==> config.mk <==
export PLATFORM = asap7
export DESIGN_NAME = fsm_pattern_detector
export DESIGN_NICKNAME = d
export VERILOG_FILES = /design/src/rtl/detector_pkg.sv /design/src/rtl/celeb_timer.sv /design/src/rtl/fsm_pattern_detector.sv
export SDC_FILE = /design/constraint.sdc
export NUM_CORES = 1
export LEC_CHECK = 0
export BUFFER_PORTS_ARGS = -buffer_cell BUFx2_ASAP7_75t_R
export CAP_MARGIN = 10
export CELL_PAD_IN_SITES_DETAIL_PLACEMENT = 1
export CELL_PAD_IN_SITES_GLOBAL_PLACEMENT = 1
export CORE_MARGIN = 2
export CORE_UTILIZATION = 45
export CORNER = BC
export CTS_BUF_LIST = BUFx8_ASAP7_75t_R
export CTS_CLUSTER_DIAMETER = 40
export DETAILED_ROUTE_END_ITERATION = 6
export MAX_ROUTING_LAYER = M5
export PLACE_DENSITY = 0.92
export SYNTH_ARGS = -nofsm -noshare
export SYNTH_HDL_FRONTEND = slang
export SYNTH_SLANG_ARGS = --single-unit
==> constraint.sdc <==
# times in ps, capacitances in fF
create_clock -name clk -period 275 [get_ports clk]
set_input_delay 55 -clock clk [delete_from_list [all_inputs] [get_ports clk]]
set_output_delay 55 -clock clk [all_outputs]
set_load 0.5 [all_outputs]
==> src/rtl/detector_pkg.sv <==
// Shared types and 7-segment character codes for the word detector.
package detector_pkg;

  typedef enum logic {
    SEARCH,
    CELEBRATE
  } state_t;

  localparam logic [7:0] H_SEG     = 8'h89;
  localparam logic [7:0] E_SEG     = 8'h86;
  localparam logic [7:0] L_SEG     = 8'hC7;
  localparam logic [7:0] O_SEG     = 8'hA3;
  localparam logic [7:0] CELEB_SEG = 8'h7F;
  localparam logic [7:0] BLANK_SEG = 8'hFF;

endpackage

==> src/rtl/celeb_timer.sv <==
// Loadable down-counter; idles at zero once it has run out.
module celeb_timer #(
  parameter int unsigned W = 8
) (
  input  logic         clk,
  input  logic         reset,
  input  logic         load,
  input  logic [W-1:0] load_val,
  output logic         done
);

  logic [W-1:0] count;

  always_ff @(posedge clk) begin
    if (reset) begin
      count <= '0;
    end else if (load) begin
      count <= load_val;
    end else if (count != '0) begin
      count <= count - 1'b1;
    end
  end

  assign done = (count == '0);

endmodule

==> src/rtl/fsm_pattern_detector.sv <==
// Programmable word detector on the keypad character stream; celebrates
// each completed match on the digit and keeps a saturating match count.
module fsm_pattern_detector
  import detector_pkg::*;
#(
  parameter int unsigned           CHAR_W       = 8,
  parameter int unsigned           MAX_LEN      = 8,
  parameter int unsigned           CELEB_CYCLES = 150000000,
  parameter int unsigned           CNT_W        = 8,
  parameter logic [CHAR_W-1:0]     CELEB_SEG    = detector_pkg::CELEB_SEG,
  parameter logic [CHAR_W-1:0]     BLANK_SEG    = detector_pkg::BLANK_SEG,
  localparam int unsigned          LEN_W        = $clog2(MAX_LEN + 1),
  localparam int unsigned          AW           = (MAX_LEN > 1) ? $clog2(MAX_LEN) : 1
) (
  input  logic              clk,
  input  logic              reset,
  input  logic              cfg_we,
  input  logic [AW-1:0]     cfg_addr,
  input  logic [CHAR_W-1:0] cfg_data,
  input  logic              cfg_len_we,
  input  logic [LEN_W-1:0]  cfg_len,
  input  logic              char_valid,
  input  logic [CHAR_W-1:0] char_in,
  output logic [CHAR_W-1:0] hex_out,
  output logic              celebrating,
  output logic              match_pulse,
  output logic [CNT_W-1:0]  match_count,
  output logic [LEN_W-1:0]  progress
);

  localparam int unsigned TMR_W = $clog2(CELEB_CYCLES + 1);

  state_t              state, state_nxt;
  logic [LEN_W-1:0]    idx, idx_nxt;
  logic [LEN_W-1:0]    len;
  logic [CHAR_W-1:0]   pat [MAX_LEN];
  logic [CHAR_W-1:0]   hex_nxt;
  logic                pulse_nxt;
  logic [CNT_W-1:0]    cnt_nxt;
  logic                tmr_load;
  logic                tmr_done;
  logic                cfg_any;
  logic                hit_cur;
  logic                hit_first;
  logic                at_last;

  celeb_timer #(.W(TMR_W)) u_timer (
    .clk      (clk),
    .reset    (reset),
    .load     (tmr_load),
    .load_val (TMR_W'(CELEB_CYCLES - 1)),
    .done     (tmr_done)
  );

  assign cfg_any   = cfg_we | cfg_len_we;
  assign hit_cur   = (char_in == pat[idx[AW-1:0]]);
  assign hit_first = (char_in == pat[0]);
  assign at_last   = (idx == len - LEN_W'(1));

  always_ff @(posedge clk) begin
    if (reset) begin
      len <= '0;
      for (int unsigned i = 0; i < MAX_LEN; i++) begin
        pat[i] <= '0;
      end
    end else begin
      if (cfg_we && (32'(cfg_addr) < MAX_LEN)) begin
        pat[cfg_addr] <= cfg_data;
      end
      if (cfg_len_we) begin
        len <= (32'(cfg_len) > MAX_LEN) ? LEN_W'(MAX_LEN) : cfg_len;
      end
    end
  end

  always_ff @(posedge clk) begin
    if (reset) begin
      state       <= SEARCH;
      idx         <= '0;
      hex_out     <= BLANK_SEG;
      match_pulse <= 1'b0;
      match_count <= '0;
    end else begin
      state       <= state_nxt;
      idx         <= idx_nxt;
      hex_out     <= hex_nxt;
      match_pulse <= pulse_nxt;
      match_count <= cnt_nxt;
    end
  end

  always_comb begin
    state_nxt = state;
    idx_nxt   = idx;
    hex_nxt   = hex_out;
    pulse_nxt = 1'b0;
    cnt_nxt   = match_count;
    tmr_load  = 1'b0;
    unique case (state)
      SEARCH: begin
        if (char_valid) begin
          hex_nxt = char_in;
          // A same-cycle config write takes priority: the char is shown only.
          if (!cfg_any && (len != '0)) begin
            if (hit_cur && at_last) begin
              state_nxt = CELEBRATE;
              idx_nxt   = '0;
              pulse_nxt = 1'b1;
              tmr_load  = 1'b1;
              hex_nxt   = CELEB_SEG;
              if (match_count != '1) begin
                cnt_nxt = match_count + 1'b1;
              end
            end else if (hit_cur) begin
              idx_nxt = idx + 1'b1;
            end else begin
              idx_nxt = hit_first ? LEN_W'(1) : '0;
            end
          end
        end
      end
      CELEBRATE: begin
        hex_nxt = CELEB_SEG;
        if (tmr_done) begin
          state_nxt = SEARCH;
          hex_nxt   = BLANK_SEG;
        end
      end
      default: state_nxt = SEARCH;
    endcase
    if (cfg_any) begin
      idx_nxt = '0;
    end
  end

  assign celebrating = (state == CELEBRATE);
  assign progress    = idx;

endmodule
==> asap7_excerpts/config.mk <==
# From asap7/config.mk (excerpt)
# The design's config.mk overrides what is set with ?=.
export DONT_USE_CELLS          = *x1p*_ASAP7* *xp*_ASAP7*
export DONT_USE_CELLS          += SDF* ICG*
export IO_PLACER_H             ?= M4
export IO_PLACER_V             ?= M5
export PLACE_DENSITY ?= 0.60
export MIN_ROUTING_LAYER       ?= M2
export MIN_CLK_ROUTING_LAYER   ?= M4
export MAX_ROUTING_LAYER       ?= M7
==> asap7_excerpts/tech.lef <==
# From asap7/lef/asap7_tech_1x_201209.lef (excerpt)
LAYER M1
  TYPE ROUTING ;
  DIRECTION VERTICAL ;
  PITCH 0.036 ;
  WIDTH 0.018 ;
END M1
LAYER M2
  TYPE ROUTING ;
  DIRECTION HORIZONTAL ;
  WIDTH 0.018 ;
  PITCH 0.045 0.036 ;
END M2
LAYER M3
  TYPE ROUTING ;
  DIRECTION VERTICAL ;
  PITCH 0.036 ;
  WIDTH 0.018 ;
END M3
LAYER M4
  TYPE ROUTING ;
  DIRECTION HORIZONTAL ;
  PITCH 0.048 ;
  WIDTH 0.024 ;
END M4
LAYER M5
  TYPE ROUTING ;
  DIRECTION VERTICAL ;
  PITCH 0.048 ;
  WIDTH 0.024 ;
END M5
LAYER M6
  TYPE ROUTING ;
  DIRECTION HORIZONTAL ;
  PITCH 0.064 ;
  WIDTH 0.032 ;
END M6
LAYER M7
  TYPE ROUTING ;
  DIRECTION VERTICAL ;
  PITCH 0.064 ;
  WIDTH 0.032 ;
  TYPE ROUTING ;
  DIRECTION VERTICAL ;
END M7
# From asap7/lef/asap7sc7p5t_28_R_1x_220121a.lef (excerpt)
SITE asap7sc7p5t
  CLASS CORE ;
  SIZE 0.054 BY 0.270 ;
END asap7sc7p5t
==> asap7_excerpts/setRC.tcl <==
# From asap7/setRC.tcl (excerpt)
# Resistance in kohm and capacitance in fF, per um of wire. Final timing uses extracted values instead.
set_layer_rc -layer M2 -resistance 4.62311E-02 -capacitance 1.84542E-01
set_layer_rc -layer M3 -resistance 3.63251E-02 -capacitance 1.53955E-01
set_layer_rc -layer M4 -resistance 2.03083E-02 -capacitance 1.89434E-01
set_layer_rc -layer M5 -resistance 1.93005E-02 -capacitance 1.71593E-01
set_layer_rc -layer M6 -resistance 1.18619E-02 -capacitance 1.76146E-01
set_layer_rc -layer M7 -resistance 1.25311E-02 -capacitance 1.47030E-01
set_wire_rc -signal -resistance 3.23151E-02 -capacitance 1.73323E-01
set_wire_rc -clock -resistance 5.13971E-02 -capacitance 1.44549E-01
==> asap7_excerpts/cells.lib <==
/* Parts of the Liberty data used for synthesis and timing (excerpt, values as in the source).
   Cells: for some kinds of gate, the type with the most total area after synthesis of the first
   run. Some cells of the worst setup path after layout of the first run are included. Delay tables
   are given for some arcs of that path. The other tables are samples, cut to their first index
   points. All files have the units and conditions of the first. Everything else is left out. */
/* asap7/lib/NLDM/asap7sc7p5t_AO_RVT_FF_nldm_211120.lib.gz */
library (asap7sc7p5t_AO_RVT_FF_nldm_211120) {
  delay_model : table_lookup;
  capacitive_load_unit (1,ff);
  leakage_power_unit : "1pW";
  time_unit : "1ps";
  voltage_unit : "1V";
  nom_temperature : 0;
  nom_voltage : 0.77;
  operating_conditions (PVT_0P77V_0C) {
    process : 1;
    temperature : 0;
    voltage : 0.77;
  }
  cell (AO21x1_ASAP7_75t_R) {
    area : 0.08748;
    leakage_power () {
      value : 82.0151;
    }
    pin (Y) {
      direction : output;
      function : "(A1 * A2) + (B)";
      max_capacitance : 46.08;
    }
    pin (A1) {
      direction : input;
      capacitance : 0.620008;
    }
    pin (A2) {
      direction : input;
      capacitance : 0.634173;
    }
    pin (B) {
      direction : input;
      capacitance : 0.634463;
    }
  }
}
/* asap7/lib/NLDM/asap7sc7p5t_INVBUF_RVT_FF_nldm_220122.lib.gz */
library (asap7sc7p5t_INVBUF_RVT_FF_nldm_211120) {
  lu_table_template (delay_template_7x7_x1) {
    variable_1 : input_net_transition;
    variable_2 : total_output_net_capacitance;
  }
  cell (BUFx6f_ASAP7_75t_R) {
    area : 0.1458;
    pin (Y) {
      direction : output;
      function : "A";
      max_capacitance : 184.32;
      timing () {
        related_pin : "A";
        timing_sense : positive_unate;
        timing_type : combinational;
        cell_rise (delay_template_7x7_x1) {
          index_1 ("5, 10, 20, 40, 80, 160, 320");
          index_2 ("2.88, 5.76, 11.52, 23.04, 46.08, 92.16, 184.32");
          values ( \
            "11.1796, 12.8783, 15.8158, 21.211, 31.6714, 52.4367, 93.878", \
            "12.7552, 14.4453, 17.3573, 22.7503, 33.1754, 54.0266, 95.4381", \
            "15.2904, 17.0001, 19.9247, 25.3504, 35.7968, 56.5456, 97.9057", \
            "18.7636, 20.5212, 23.5191, 28.9429, 39.4394, 60.216, 101.649", \
            "23.2679, 25.1298, 28.2278, 33.6601, 44.03, 64.9119, 106.453", \
            "28.7549, 30.8306, 34.1025, 39.6278, 50.11, 70.8639, 112.367", \
            "34.8474, 37.2272, 40.9109, 46.8083, 57.3144, 77.7961, 119.399" \
          );
        }
      }
    }
    pin (A) {
      direction : input;
      capacitance : 1.33316;
    }
  }
  cell (INVx1_ASAP7_75t_R) {
    area : 0.04374;
    leakage_power () {
      value : 32.6162;
    }
    pin (Y) {
      direction : output;
      function : "!A";
      max_capacitance : 46.08;
    }
    pin (A) {
      direction : input;
      capacitance : 0.683716;
    }
  }
}
/* asap7/lib/NLDM/asap7sc7p5t_SIMPLE_RVT_FF_nldm_211120.lib.gz */
library (asap7sc7p5t_SIMPLE_RVT_FF_nldm_250407) {
  lu_table_template (delay_template_7x7) {
    variable_1 : input_net_transition;
    variable_2 : total_output_net_capacitance;
  }
  cell (NAND2x1_ASAP7_75t_R) {
    area : 0.08748;
    pin (Y) {
      direction : output;
      function : "(!A) + (!B)";
      max_capacitance : 46.08;
      timing () {
        related_pin : "B";
        timing_sense : negative_unate;
        timing_type : combinational;
        cell_fall (delay_template_7x7) {
          index_1 ("5, 10, 20, 40, 80, 160, 320");
          index_2 ("0.72, 1.44, 2.88, 5.76, 11.52, 23.04, 46.08");
          values ( \
            "5.07962, 6.60964, 9.56679, 15.401, 26.994, 50.1675, 96.4414", \
            "6.2146, 8.04685, 11.0664, 16.9149, 28.5445, 51.6913, 98.0291", \
            "7.52647, 9.95867, 13.8238, 19.9753, 31.6101, 54.7895, 101.113", \
            "9.01385, 12.2779, 17.3905, 25.3686, 37.7962, 60.9974, 107.375", \
            "10.4924, 14.7092, 21.5665, 32.2384, 48.427, 73.4517, 119.847", \
            "11.2839, 16.9624, 26.0131, 40.2937, 61.8858, 94.5008, 144.766", \
            "10.0819, 17.6799, 29.8127, 48.5209, 77.6413, 121.129, 186.739" \
          );
        }
      }
    }
    pin (A) {
      direction : input;
      capacitance : 1.07898;
    }
    pin (B) {
      direction : input;
      capacitance : 1.08055;
    }
  }
  cell (OR3x1_ASAP7_75t_R) {
    area : 0.08748;
    cell_leakage_power : 72.8067;
    leakage_power () {
      value : 72.8067;
    }
    pin (Y) {
      direction : output;
      function : "(A) + (B) + (C)";
      max_capacitance : 46.08;
    }
    pin (A) {
      direction : input;
      capacitance : 0.653695;
    }
    pin (B) {
      direction : input;
      capacitance : 0.613187;
    }
    pin (C) {
      direction : input;
      capacitance : 0.646268;
    }
  }
}
/* asap7/lib/NLDM/asap7sc7p5t_SEQ_RVT_FF_nldm_220123.lib */
library (asap7sc7p5t_SEQ_RVT_FF_nldm_220123) {
  power_lut_template (passive_power_template_7x1) {
    variable_1 : input_transition_time;
  }
  cell (DFFHQNx1_ASAP7_75t_R) {
    area : 0.2916;
    leakage_power () {
      value : 150.698;
    }
    pin (QN) {
      direction : output;
      function : "IQN";
      max_capacitance : 46.08;
    }
    pin (CLK) {
      direction : input;
      capacitance : 0.52201;
      internal_power () {
        when : "(!D * !QN)";
        fall_power (passive_power_template_7x1) {
          index_1 ("5, 10");
          values ( \
            "0.729938, 0.724046" \
          );
        }
      }
    }
    pin (D) {
      direction : input;
      capacitance : 0.62135;
    }
    ff (IQN,IQNN) {
      clocked_on : "CLK";
      next_state : "!D";
    }
  }
}
==> Yosys cells after proc, flatten, opt, wreduce, memory -nomap -nowiden <==
Memory sizes are Yosys's and may differ from the RTL's. A register that Yosys moved wholly into a read port is not among the register bits.
Cells that the tools add are included.
Widths: inputs -> output; s select.
{ "word_totals": {"reg_bits": 54, "ram_bits": 64, "in_bits": 28, "out_inout_bits": 22, "word_cells": 60, "memories": 1} }
{ "memory_table": {"columns": ["memory", "depth", "word_bits", "rd", "rd_ports_with_merged_regs", "wr", "line_no", "source"], "rows": [
  ["pat", 8, 8, 2, 1, 8, "fsm_pattern_detector.sv:36", "logic [CHAR_W-1:0] pat [MAX_LEN];"]
]} }
{ "classes": {"n_addsub": 4, "n_lt_le_gt_ge": 1, "eq_ne": 5, "n_mux": 27, "bitwise_logic": 2, "reduce_logical": 12} }
{ "ops": {"columns": ["cell", "count"], "rows": [
  ["$mux 28", 2],
  ["$mux 8", 5],
  ["$logic_not 28->1", 1],
  ["$reduce_bool 28->1", 1],
  ["$sub 28x1->28 const B", 1],
  ["$eq 8x8->1", 2],
  ["$pmux 8 s2", 1],
  ["$mux 1", 12],
  ["$mux 4", 3],
  ["$mux 3", 3],
  ["$add 8x1->8 const B", 1],
  ["$ne 8x8->1 const B", 1],
  ["$reduce_or 8->1", 1],
  ["$reduce_and 5->1", 1],
  ["$add 4x1->4 const B", 1],
  ["$eq 4x4->1", 1],
  ["$gt 4x4->1 const B", 1],
  ["$reduce_bool 4->1", 1],
  ["$reduce_or 2->1", 2],
  ["$sub 4x1->4 const B", 1],
  ["$reduce_and 3->1", 1],
  ["$logic_and 1x1->1", 2],
  ["$ne 2x2->1 const B", 1],
  ["$pmux 1 s2", 1],
  ["other kinds (4)", 4]
]} }

==> Depth between registers and ports, before layout <==
Gate-level depths: netlist of the first run.
{ "depth": {"word_depth": 8, "ltp_mapped": 12, "mapped_depth_nobuf": 8} }

==> Cells and area by module <==
From an unflattened synthesis of the first run, not the netlist that was laid out.
{ "unflattened": {"cells_unflattened": 758, "area_unflattened_um2": 96.913} }
{ "by_module_without_submodules": {"columns": ["mod", "n_inst", "cells_per_inst", "area_per_inst_um2", "seq_area_each_um2"], "rows": [
  ["fsm_pattern_detector", 1, 575, 72.200, 27.119],
  ["celeb_timer", 1, 183, 24.713, 8.165]
]} }

==> Least setup slack after synthesis of the first run <==
Ideal clock, no wire load.
{ "synth_timing": {"path_kind": "reg-to-reg", "startpoint": "register (tool-made name)", "endpoint": "register u_timer.count[12]", "setup_time_ps": 15.1, "arrival_time_ps": 258.7, "required_ps": 259.9, "setup_slack_ps": 1.2, "path_stages_with_launch": 11, "path_buffers": 2, "synth_period_minus_slack_ps": 273.8, "path_cell_list": "DFFHQNx1 -> INVx2 -> AND2x2 -> AO33x2 -> AO221x1 -> XNOR2x2 -> AND5x2 -> BUFx6f -> AND2x4 -> BUFx3 -> OA21x2"} }
{ "synth_rtl": {"columns": ["item", "line_no", "source"], "rows": [
  ["end signal, assigned", "celeb_timer.sv:18", "count <= load_val;"],
  ["end signal, assigned", "celeb_timer.sv:20", "count <= count - 1'b1;"],
  ["end, declared", "celeb_timer.sv:12", "logic [W-1:0] count;"]
]} }

==> Cells and area after synthesis of the first run, for the excerpt's cell types <==
{ "synth_cell_usage": {"columns": ["cell", "count", "area_um2"], "rows": [
  ["DFFHQNx1", 121, 35.284],
  ["AO21x1", 73, 6.386],
  ["OR3x1", 73, 6.386],
  ["INVx1", 107, 4.680],
  ["NAND2x1", 36, 3.149],
  ["BUFx6f", 7, 1.021],
  ["other types (33)", 328, 37.310],
  ["total", 745, 94.216]
]} }

==> Slew, load and delay along the final worst setup path of the first run <==
With extracted wires. A load is pins plus wire; the timer also models wire resistance, so a delay can differ from the table's value at that load.
{ "layout_path_start": {"path_kind": "reg-to-reg", "launch_clk_at_ps": 46.5} }
{ "layout_path_arcs": {"columns": ["cell", "arc", "edge_in_out", "input_wire_delay_ps", "input_slew_ps", "load_cap_fF", "cell_delay_ps"], "rows": [
  ["DFFHQNx2", "CLK -> QN", "rise -> rise", 0.0, 11.8, 6.90, 53.1],
  ["BUFx6f", "A -> Y", "rise -> rise", 1.0, 33.3, 8.05, 20.2],
  ["NAND2x1", "B -> Y", "rise -> fall", 1.2, 13.1, 0.85, 7.0],
  ["OA211x2", "C -> Y", "fall -> fall", 0.1, 8.4, 1.16, 27.6],
  ["OR3x1", "B -> Y", "fall -> fall", 0.2, 10.3, 2.37, 25.5],
  ["AO21x1", "A1 -> Y", "fall -> fall", 0.2, 17.2, 2.13, 21.7],
  ["AO211x2", "A2 -> Y", "fall -> fall", 0.1, 14.3, 1.20, 18.5],
  ["OR5x1", "B -> Y", "fall -> fall", 0.2, 7.2, 2.75, 35.8],
  ["BUFx3", "A -> Y", "fall -> fall", 0.2, 22.5, 2.51, 18.6],
  ["OR4x1", "A -> Y", "fall -> fall", 0.2, 8.1, 1.10, 23.8],
  ["AOI221x1", "B1 -> Y", "fall -> rise", 0.1, 12.3, 0.76, 11.3]
]} }
{ "layout_path_end": {"arrival_time_ps": 313.0, "required_ps": 307.8, "setup_slack_ps": -5.2} }

==> impl_metrics.tcl, run 1 <==
set metrics [dict create \
    vias_per_cell 7.35 \
    layout_min_cycle_time_ps 280 \
    cts.sinks 121 \
    slew_viol_final 0 \
    drt-initial-drc-count 176 \
    power_frac_comb 0.315 \
    setup_viol 38 \
    async_reset_ff_frac 0 \
    arrival_ps 313 \
    grt_pass1_wl_um 3210 \
    htreeDepth 4 \
    syn_nets 773 \
    cellLeakagePower_nw 75.3 \
    slowest_stage "DFFHQNx2" \
    routedWlPerCell_um 2.30 \
    drc 0 \
    dieWidth_um 18.5 \
    num_io_pins 50 \
    clock.fmax_ghz 3.57 \
    design.die.area_um2 341 \
    finalNetCount 844 \
    grt.overflow.total 0 \
    utilization 0.525 \
    cp.required_ps 308 \
    post-route-period-util 1.02 \
    clkTransAtPathRegs_ps 15 \
    clk_latency_ps 50 \
    port-buffer-count 49 \
    start_kind "register" \
    tightest_slew_ps 148 \
    fp.dieH_um 18.5 \
    hp-class "in -> reg" \
    maxCapViolCount 0 \
    critPathCapture "match_count[5]" \
    crit_chain "BUFx6f -> NAND2x1 -> OA211x2 -> OR3x1 -> AO21x1 -> AO211x2 -> OR5x1 -> BUFx3 -> OR4x1 -> AOI221x1" \
    syn_to_final_growth_pct 12.4 \
    cts_buffers 17 \
    ys.flop_type "DFFHQNx1" \
    tritoncts "built" \
    hold_viol_final 0 \
    cts_hold_buffers 0 \
    fill_cells 1366 \
    synth.most_common_cell "DFFHQNx1" \
    core_um2 202 \
    seq_area_um2 35.3 \
    yosysTopAreaCell "DFFHQNx1" \
    pwr-share-clk 0.288 \
    worstSetupPathDepth 10 \
    p_sw_w 0.000661 \
    ys_seq_elements 121 \
    antenna_left 0 \
    critPathCaptureType "register" \
    antenna_cells 0 \
    drt-total-wl_um 2140 \
    slew_headroom 0.539 \
    rsz0062_at_grt "true" \
    vias 6861 \
    place_hpwl_um 1420 \
    yosysWarningCount 1 \
    slowest_delay_ps 53 \
    grt_start_max_net_pins 75 \
    path_max_fanout 6 \
    synth_seq_area_share 0.374 \
    critPathTopFamily "simple AND/OR/NAND/NOR gates" \
    reg2reg_slack_ps -5 \
    power.density_mw_per_mm2 21200 \
    synth_top_area_share 0.374 \
    synth.avg_cell_area_um2 0.126 \
    grt_usage 0.0940 \
    reg2reg_to "match_count[5]" \
    status "finished with violations" \
    intPower_w 0.00158 \
    ys_top_cells_by_count "121 x DFFHQNx1, 107 x INVx1, 73 x AO21x1, 73 x OR3x1, 42 x OA21x2" \
    synth_cell_types 39 \
    worst_slack_ps -5.16 \
    clockBufferDepth 2 \
    syn_area_um2 94.2 \
    switching_share 0.295 \
    grt_pass1_vias 6295 \
    multiInputGateArea_um2 50.1 \
    drive_above_1_share 0.347 \
    place_congestion 0.618 \
    initial_utilization 0.467 \
    cts-root-buf "BUFx8" \
    synthTopCellsByArea "DFFHQNx1 37%, AO21x1 6.8%, OR3x1 6.8%" \
    critical_path_class "reg -> reg" \
    vdd_drop_max_mv 8.56 \
    fin_hold_ws_ps 28.9 \
    cp_num_buf_inv 2 \
    skew_ps 5.06 \
    total_power_w 0.00224 \
    syn-instance-count 745 \
    first_pass_iters 4 \
    violations "setup timing" \
    p_seq_frac 0.396 \
    reg2regPathDepth 10 \
    fp-row-count 52 \
]
kinds of logic (layout without fill, tap and decap cells):
kind of cell / after synthesis / in the layout / share of synthesized area
DFF: 121 / 121 / 0.374
and+or+nand+nor: 240 / 241 / 0.236
xor gates and xnor gates: 38 / 38 / 0.0647
AOI/OAI and AO/OA: 194 / 194 / 0.226
buffers and inverters: 152 / 235 / 0.0983
layer usage:
layer,global-route usage,wire (µm),up-vias
M7,-,0,-
M6,-,0,0
M5,0.0194,48,0
M4,0.0198,179,44
M3,0.141,1030,335
M2,0.171,888,3794
M1,-,-,2688
cell usage in the layout, fill, tap and decap left out, types with 13 or more instances in the layout:
cell / synthesis / routed
AOI21x1: 13 / 13
BUFx3: 3 / 31
OR3x1: 73 / 73
AND4x1: 28 / 28
AO21x1: 73 / 73
NOR2x1: 14 / 14
OAI21x1: 17 / 17
AND3x1: 39 / 39
INVx1: 107 / 108
AND2x2: 22 / 20
OA211x2: 29 / 29
DFFHQNx1: 121 / 119
NAND2x1: 36 / 36
XNOR2x2: 27 / 27
BUFx2: 28 / 51
BUFx8: 0 / 19
OA21x2: 42 / 42
how the worst min path moves through the flow:
stage	endpoint	startpoint	cells after the start	slack (ps)
after floorplan	match_count[5]	match_count[5]	1	40
after global placement	match_count[5]	match_count[5]	1	41
after detailed placement	match_count[5]	match_count[5]	1	42
after CTS	pat[7][3]	cfg_data[3]	2	29
after global routing	len[3]	cfg_len[3]	2	27
final	pat[6][6]	cfg_data[6]	2	29
state kept, by name, summed over array words and instances, names as in the netlist, named ones only:
signal / cells
pat: 64
u_timer.count: 28
hex_out: 8
match_count: 8
len: 4
progress: 4
celebrating: 1
match_pulse: 1
worst register-to-register path: stages (launching register included):
cell and delay [ps]:
DFFHQNx2 53, BUFx6f 21, NAND2x1 8, OA211x2 28, OR3x1 26, AO21x1 22, AO211x2 19, OR5x1 36
BUFx3 19, OR4x1 24, AOI221x1 11
per-stage QoR:
step	cells	worst slack [ps]	setup TNS, ps	instance area, µm²
after floorplan	745	1.22	0	94.2
after CTS	921	-4.32	-39.2	104
after detailed placement	884	-10.9	-322	99.4
after global placement	884	-6.67	-178	99.4
after global routing	933	-10.4	-369	106
final	933	-5.16	-88.3	106
layout make-up:
| cell class | count | share of cell area |
|---|---|---|
| repair buffers | 93 | 0.0759 |
| flip-flops and latches | 121 | 0.334 |
| multi-input cells | 473 | 0.473 |
| clock inverters | 13 | 0.0112 |
| well taps | 104 | 0.0286 |
| clock buffers | 19 | 0.0314 |
| inverters | 110 | 0.0461 |
power by group through the flow:
stage	Sequential, W	Clock [W]	Combinational (W)
final	0.000889	0.000647	0.000707
after global routing	0.000895	0.000675	0.000733
after CTS	0.000889	0.000649	0.000702
after detailed placement	0.000909	0	0.000695
after global placement	0.000908	0	0.000688
after floorplan	0.000902	0	0.000627
timing repair:
item	4_1_cts	5_1_grt
gates cloned	3	3
pin swaps	5	13
endpoints found under the setup margin	42	50
resized for setup	5	10
setup buffers	2	9
(Power assumes the default switching activity.)
==> run 2: changes to the inputs <==
TNS_END_PERCENT = 20   (was unset)
==> run 2 against run 1 <==
Worst hold slack got worse by 0.056 ps. Core utilization decreased by 0.53 points. Critical path type unchanged. Fmax fell by 0.61%. Highest routed layer unchanged. The run still ends with setup timing unresolved.
==> impl_metrics.tcl, run 2 (same netlist as run 1, synthesis figures left out) <==
set metrics [dict create \
    status "finished with violations" \
    violations "setup timing" \
    post-route-period-util 1.03 \
    setup_viol 37 \
    cellLeakagePower_nw 74.1 \
    fp-row-count 52 \
    clkTransAtPathRegs_ps 15 \
    critPathCaptureType "register" \
    slew_viol_final 0 \
    vdd_drop_max_mv 8.57 \
    clk_latency_ps 50 \
    slew_headroom 0.560 \
    vias 6755 \
    skew_ps 5.14 \
    hold_viol_final 0 \
    post-place-ws_ps -10.9 \
    num_io_pins 50 \
    layout_common_cells "119 x DFFHQNx1, 108 x INVx1, 73 x OR3x1, 73 x AO21x1, 49 x BUFx2" \
    cts-root-buf "BUFx8" \
    core_um2 202 \
    cts_buffers 17 \
    clockBufferDepth 2 \
    multiInputGateArea_um2 49.8 \
    arrival_ps 315 \
    tightest_slew_ps 141 \
    finalNetCount 835 \
    tritoncts "built" \
    seq_area_um2 35.3 \
    fill_cells 1362 \
    mostFrequentLayoutCell "DFFHQNx1" \
    max_flop_register "pat" \
    fp.dieH_um 18.5 \
    worst_slack_ps -6.88 \
    place_hpwl_um 1420 \
    initial_utilization 0.467 \
    routed-wl-m4_um 164 \
    htreeDepth 4 \
    port-buffer-count 49 \
    drc 0 \
    hp-class "in -> reg" \
    first_pass_iters 4 \
    grt_start_max_net_pins 75 \
    grt_usage 0.0940 \
    drive_above_1_share 0.339 \
    clock.fmax_ghz 3.55 \
    placed_area_um2 99.4 \
    drt-total-wl_um 2070 \
    place_congestion 0.618 \
    maxCapViolCount 0 \
    rsz0062_at_grt "true" \
    cts.sinks 121 \
    grt_pass1_vias 6297 \
    syn_to_final_growth_pct 11.2 \
    vias_per_cell 7.31 \
    grt.overflow.total 0 \
    path_max_fanout 5 \
    antenna_cells 0 \
    drt-initial-drc-count 171 \
    layout_min_cycle_time_ps 282 \
    m2_length_um 871 \
    cp.required_ps 308 \
    design_area_um2 105 \
    start_kind "register" \
    routedWlPerCell_um 2.24 \
    largest_reg_flops 64 \
    grt_pass1_wl_um 3210 \
    top_regs "pat (64), u_timer.count (28)" \
    design.die.area_um2 341 \
    dieWidth_um 18.5 \
    wl_m3_um 985 \
    antenna_left 0 \
    power.density_mw_per_mm2 21400 \
    cts_hold_buffers 0 \
    critical_path_class "reg -> reg" \
]
## run 2: power by group
group | leakage [nW] | switching (W) | total [W] | internal, W
Clock | 3.79 | 0.000304 | 0.000645 | 0.000341
Sequential | 19.7 | 0.0000802 | 0.000889 | 0.000809
Combinational | 50.6 | 0.000273 | 0.000704 | 0.000431
Total | 74.1 | 0.000658 | 0.00224 | 0.00158
## run 2: repair_timing
action,CTS,global route
gates cloned,3,1
gates resized for setup,5,6
pin swaps,8,20
setup buffers,2,2
endpoints found under the setup margin,42,49
## run 2: per-stage QoR
| step | instances | hold slack (ps) | total power (W) | TNS, ps | utilization |
|---|---|---|---|---|---|
| finish | 924 | 28.9 | 0.00224 | -135 | 0.520 |
| CTS | 921 | 28.7 | 0.00224 | -23.9 | 0.518 |
| global placement | 884 | 41.0 | 0.00160 | -178 | 0.493 |
| floorplan | 745 | 39.8 | 0.00153 | 0 | - |
| global route | 924 | 27.2 | 0.00230 | -339 | 0.520 |
| detailed placement | 884 | 41.7 | 0.00160 | -322 | 0.493 |
## run 2: final timing paths
kind	start	end	slack (ps)	depth (start not counted)
max	register	match_count[5]	-7	10
min	cfg_data[3]	pat[5][3]	29	2
max reg2reg	register	match_count[5]	-7	10
min reg2reg	match_count[5]	match_count[5]	43	1
## run 2: metal layers
metal / GRT usage / share of wire
M7: - / 0
M6: - / 0
M5: 0.0194 / 0.023
M4: 0.0198 / 0.079
M3: 0.141 / 0.48
M2: 0.171 / 0.42
## run 2: final cells by class
type | instances | area share
Clock buffer | 19 | 0.0317
Clock inverter | 13 | 0.0113
Inverter | 110 | 0.0466
Multi-Input combinational cell | 473 | 0.475
Sequential cell | 121 | 0.337
Tap cell | 104 | 0.0289
Timing Repair Buffer | 84 | 0.0691
## run 2: worst max-delay path, stage by stage, from the launching register on
cell      delay, ps
DFFHQNx2         52
INVx2            12
BUFx3            17
OA211x2          27
OR3x1            26
AO21x1           20
AO211x2          18
OR5x1            38
BUFx3            19
OR4x1            24
AOI221x1         11
==> run 3: changes to the inputs <==
clock period = 240 ps   (was 275 ps; I/O delays follow)
==> run 3 against run 2 <==
Combinational power increased by 33%. Die area did not move. Largest power group unchanged. Non-clock buffer count is 34 higher. Sequential share of layout area down 0.91 points. Sequential cell count unchanged. Total power is 18% higher. The run still ends with setup timing unresolved. Final area increased by 2.7%. First-iteration DRC count fell by 0.58%. Clock power increased by 9.8%.
==> impl_metrics.tcl, run 3 (same netlist as run 1, synthesis figures left out) <==
set metrics [dict create \
    rsz0062_at_grt "true" \
    place_congestion 0.611 \
    critPathTopFamily "simple AND/OR/NAND/NOR gates" \
    hold_viol_final 0 \
    grt_pass1_wl_um 3380 \
    clkTransAtPathRegs_ps 14 \
    drc 0 \
    first_pass_iters 4 \
    fill_cells 1398 \
    initial_utilization 0.467 \
    slew_viol_final 0 \
    critPathCaptureType "register" \
    grt_start_max_net_pins 51 \
    critical_path_class "reg -> reg" \
    cpMostUsedCell "AO21x1" \
    finalNetCount 870 \
    antenna_left 0 \
    fp.dieH_um 18.5 \
    routedWlPerCell_um 2.25 \
    total_power_w 0.00264 \
    design_area_um2 108 \
    design.die.area_um2 341 \
    core_um2 202 \
    port-buffer-count 49 \
    maxCapViolCount 0 \
    cts.sinks 121 \
    antenna_cells 0 \
    vias 6912 \
    start_kind "register" \
    crit_chain "BUFx3 -> INVx2 -> OA211x2 -> OR3x1 -> AO21x1 -> AOI211x1 -> AND5x2 -> AO21x1 -> AND4x1" \
    worst_slack_ps -40.7 \
    layout_min_cycle_time_ps 281 \
    htreeDepth 4 \
    post-route-period-util 1.17 \
    slew_headroom 0.642 \
    syn_to_final_growth_pct 14.2 \
    vdd_drop_max_mv 9.22 \
    cellLeakagePower_nw 78.0 \
    tightest_slew_ps 114 \
    slowest_delay_ps 44 \
    fp-row-count 52 \
    grt_pass1_vias 6749 \
    layout_common_cells "121 x DFFHQNx1, 107 x INVx1, 73 x OR3x1, 73 x AO21x1, 58 x BUFx3" \
    power.density_mw_per_mm2 24600 \
    largest_reg_flops 64 \
    status "finished with violations" \
    grt_usage 0.0995 \
    clockBufferDepth 2 \
    top_regs "pat (64), u_timer.count (28)" \
    hp-class "in -> reg" \
    cp.required_ps 274 \
    arrival_ps 315 \
    slowest_stage "AND5x2" \
    violations "setup timing" \
    final_cell_count_no_fill 958 \
    setup_viol 53 \
    vias_per_cell 7.22 \
    drt-initial-drc-count 170 \
    drt-total-wl_um 2160 \
    placed_area_um2 103 \
    max_flop_register "pat" \
    clk_latency_ps 50 \
    dp.cells 922 \
    dieWidth_um 18.5 \
    path_max_fanout 7 \
    skew_ps 4.89 \
    drive_above_1_share 0.364 \
    cts_buffers 17 \
    place_hpwl_um 1520 \
    cp_num_buf_inv 2 \
    tritoncts "built" \
    clock.fmax_ghz 3.56 \
    mostFrequentLayoutCell "DFFHQNx1" \
    num_io_pins 50 \
    finalSetupTns_ps -1807 \
    cts-root-buf "BUFx8" \
    grt.overflow.total 0 \
]
## run 3: cell count changes in the layout (fill, tap and decap cells not counted), sizes merged
cell and change:
BUF +32, INV +1, NAND2 +1
## run 3: worst reg2reg max path: cells and delay by family, from the launching register on
family / cells / stage delay (ps)
flip-flops: 1 / 42
buffers and inverters: 2 / 29
AND/OR/NAND/NOR: 3 / 101
AO/OA/AOI/OAI: 4 / 94
## run 3: repair_timing
action                                  4_1_cts  5_1_grt
cloned                                        2        0
setup buffers                                 3        0
resized for setup                            10        3
pin swaps                                    20       19
hold buffers                                  0        0
endpoints found under the setup margin       53       53
## run 3: path summary, 6_finish.rpt
path,start,end,slack (ps),depth (start not counted)
setup / recovery,register,progress[1],-41,9
hold / removal,cfg_data[2],pat[4][2],21,2
setup reg to reg,register,progress[1],-41,9
hold reg to reg,match_count[5],match_count[5],42,1
## run 3: per-stage QoR
step	setup WS (ps)	util	hold WS [ps]
detailed placement	-41.4	0.509	41.6
CTS	-36.7	0.533	20.7
finish	-40.7	0.534	21.4
global route	-47.0	0.534	19.3
global placement	-37.4	0.509	41.0
floorplan	-30.3	-	39.8
## run 3: cell type report
type	count	area, µm²	share of cell area
well taps	104	3.03	0.0282
clock buffers	17	2.97	0.0276
inverters	110	4.88	0.0454
repair buffers	118	10.2	0.0947
multi-input cells	474	50.0	0.465
flip-flops and latches	121	35.3	0.328
clock inverters	14	1.24	0.0115
## run 3: power breakdown
part	internal, W	leakage [nW]	switching, W
clock network	0.000355	3.52	0.000353
registers	0.000927	19.6	0.0000699
logic	0.000570	54.9	0.000369
total	0.00185	78.0	0.000792
## run 3: per-layer routing
layer  GRT usage  up-vias  routed length (µm)
M7             -        -                   0
M6             -        0                   0
M2         0.172     3824                 887
M4        0.0250       45                 172
M5        0.0205        0                  57
M3         0.153      303                1040
M1             -     2740                   -
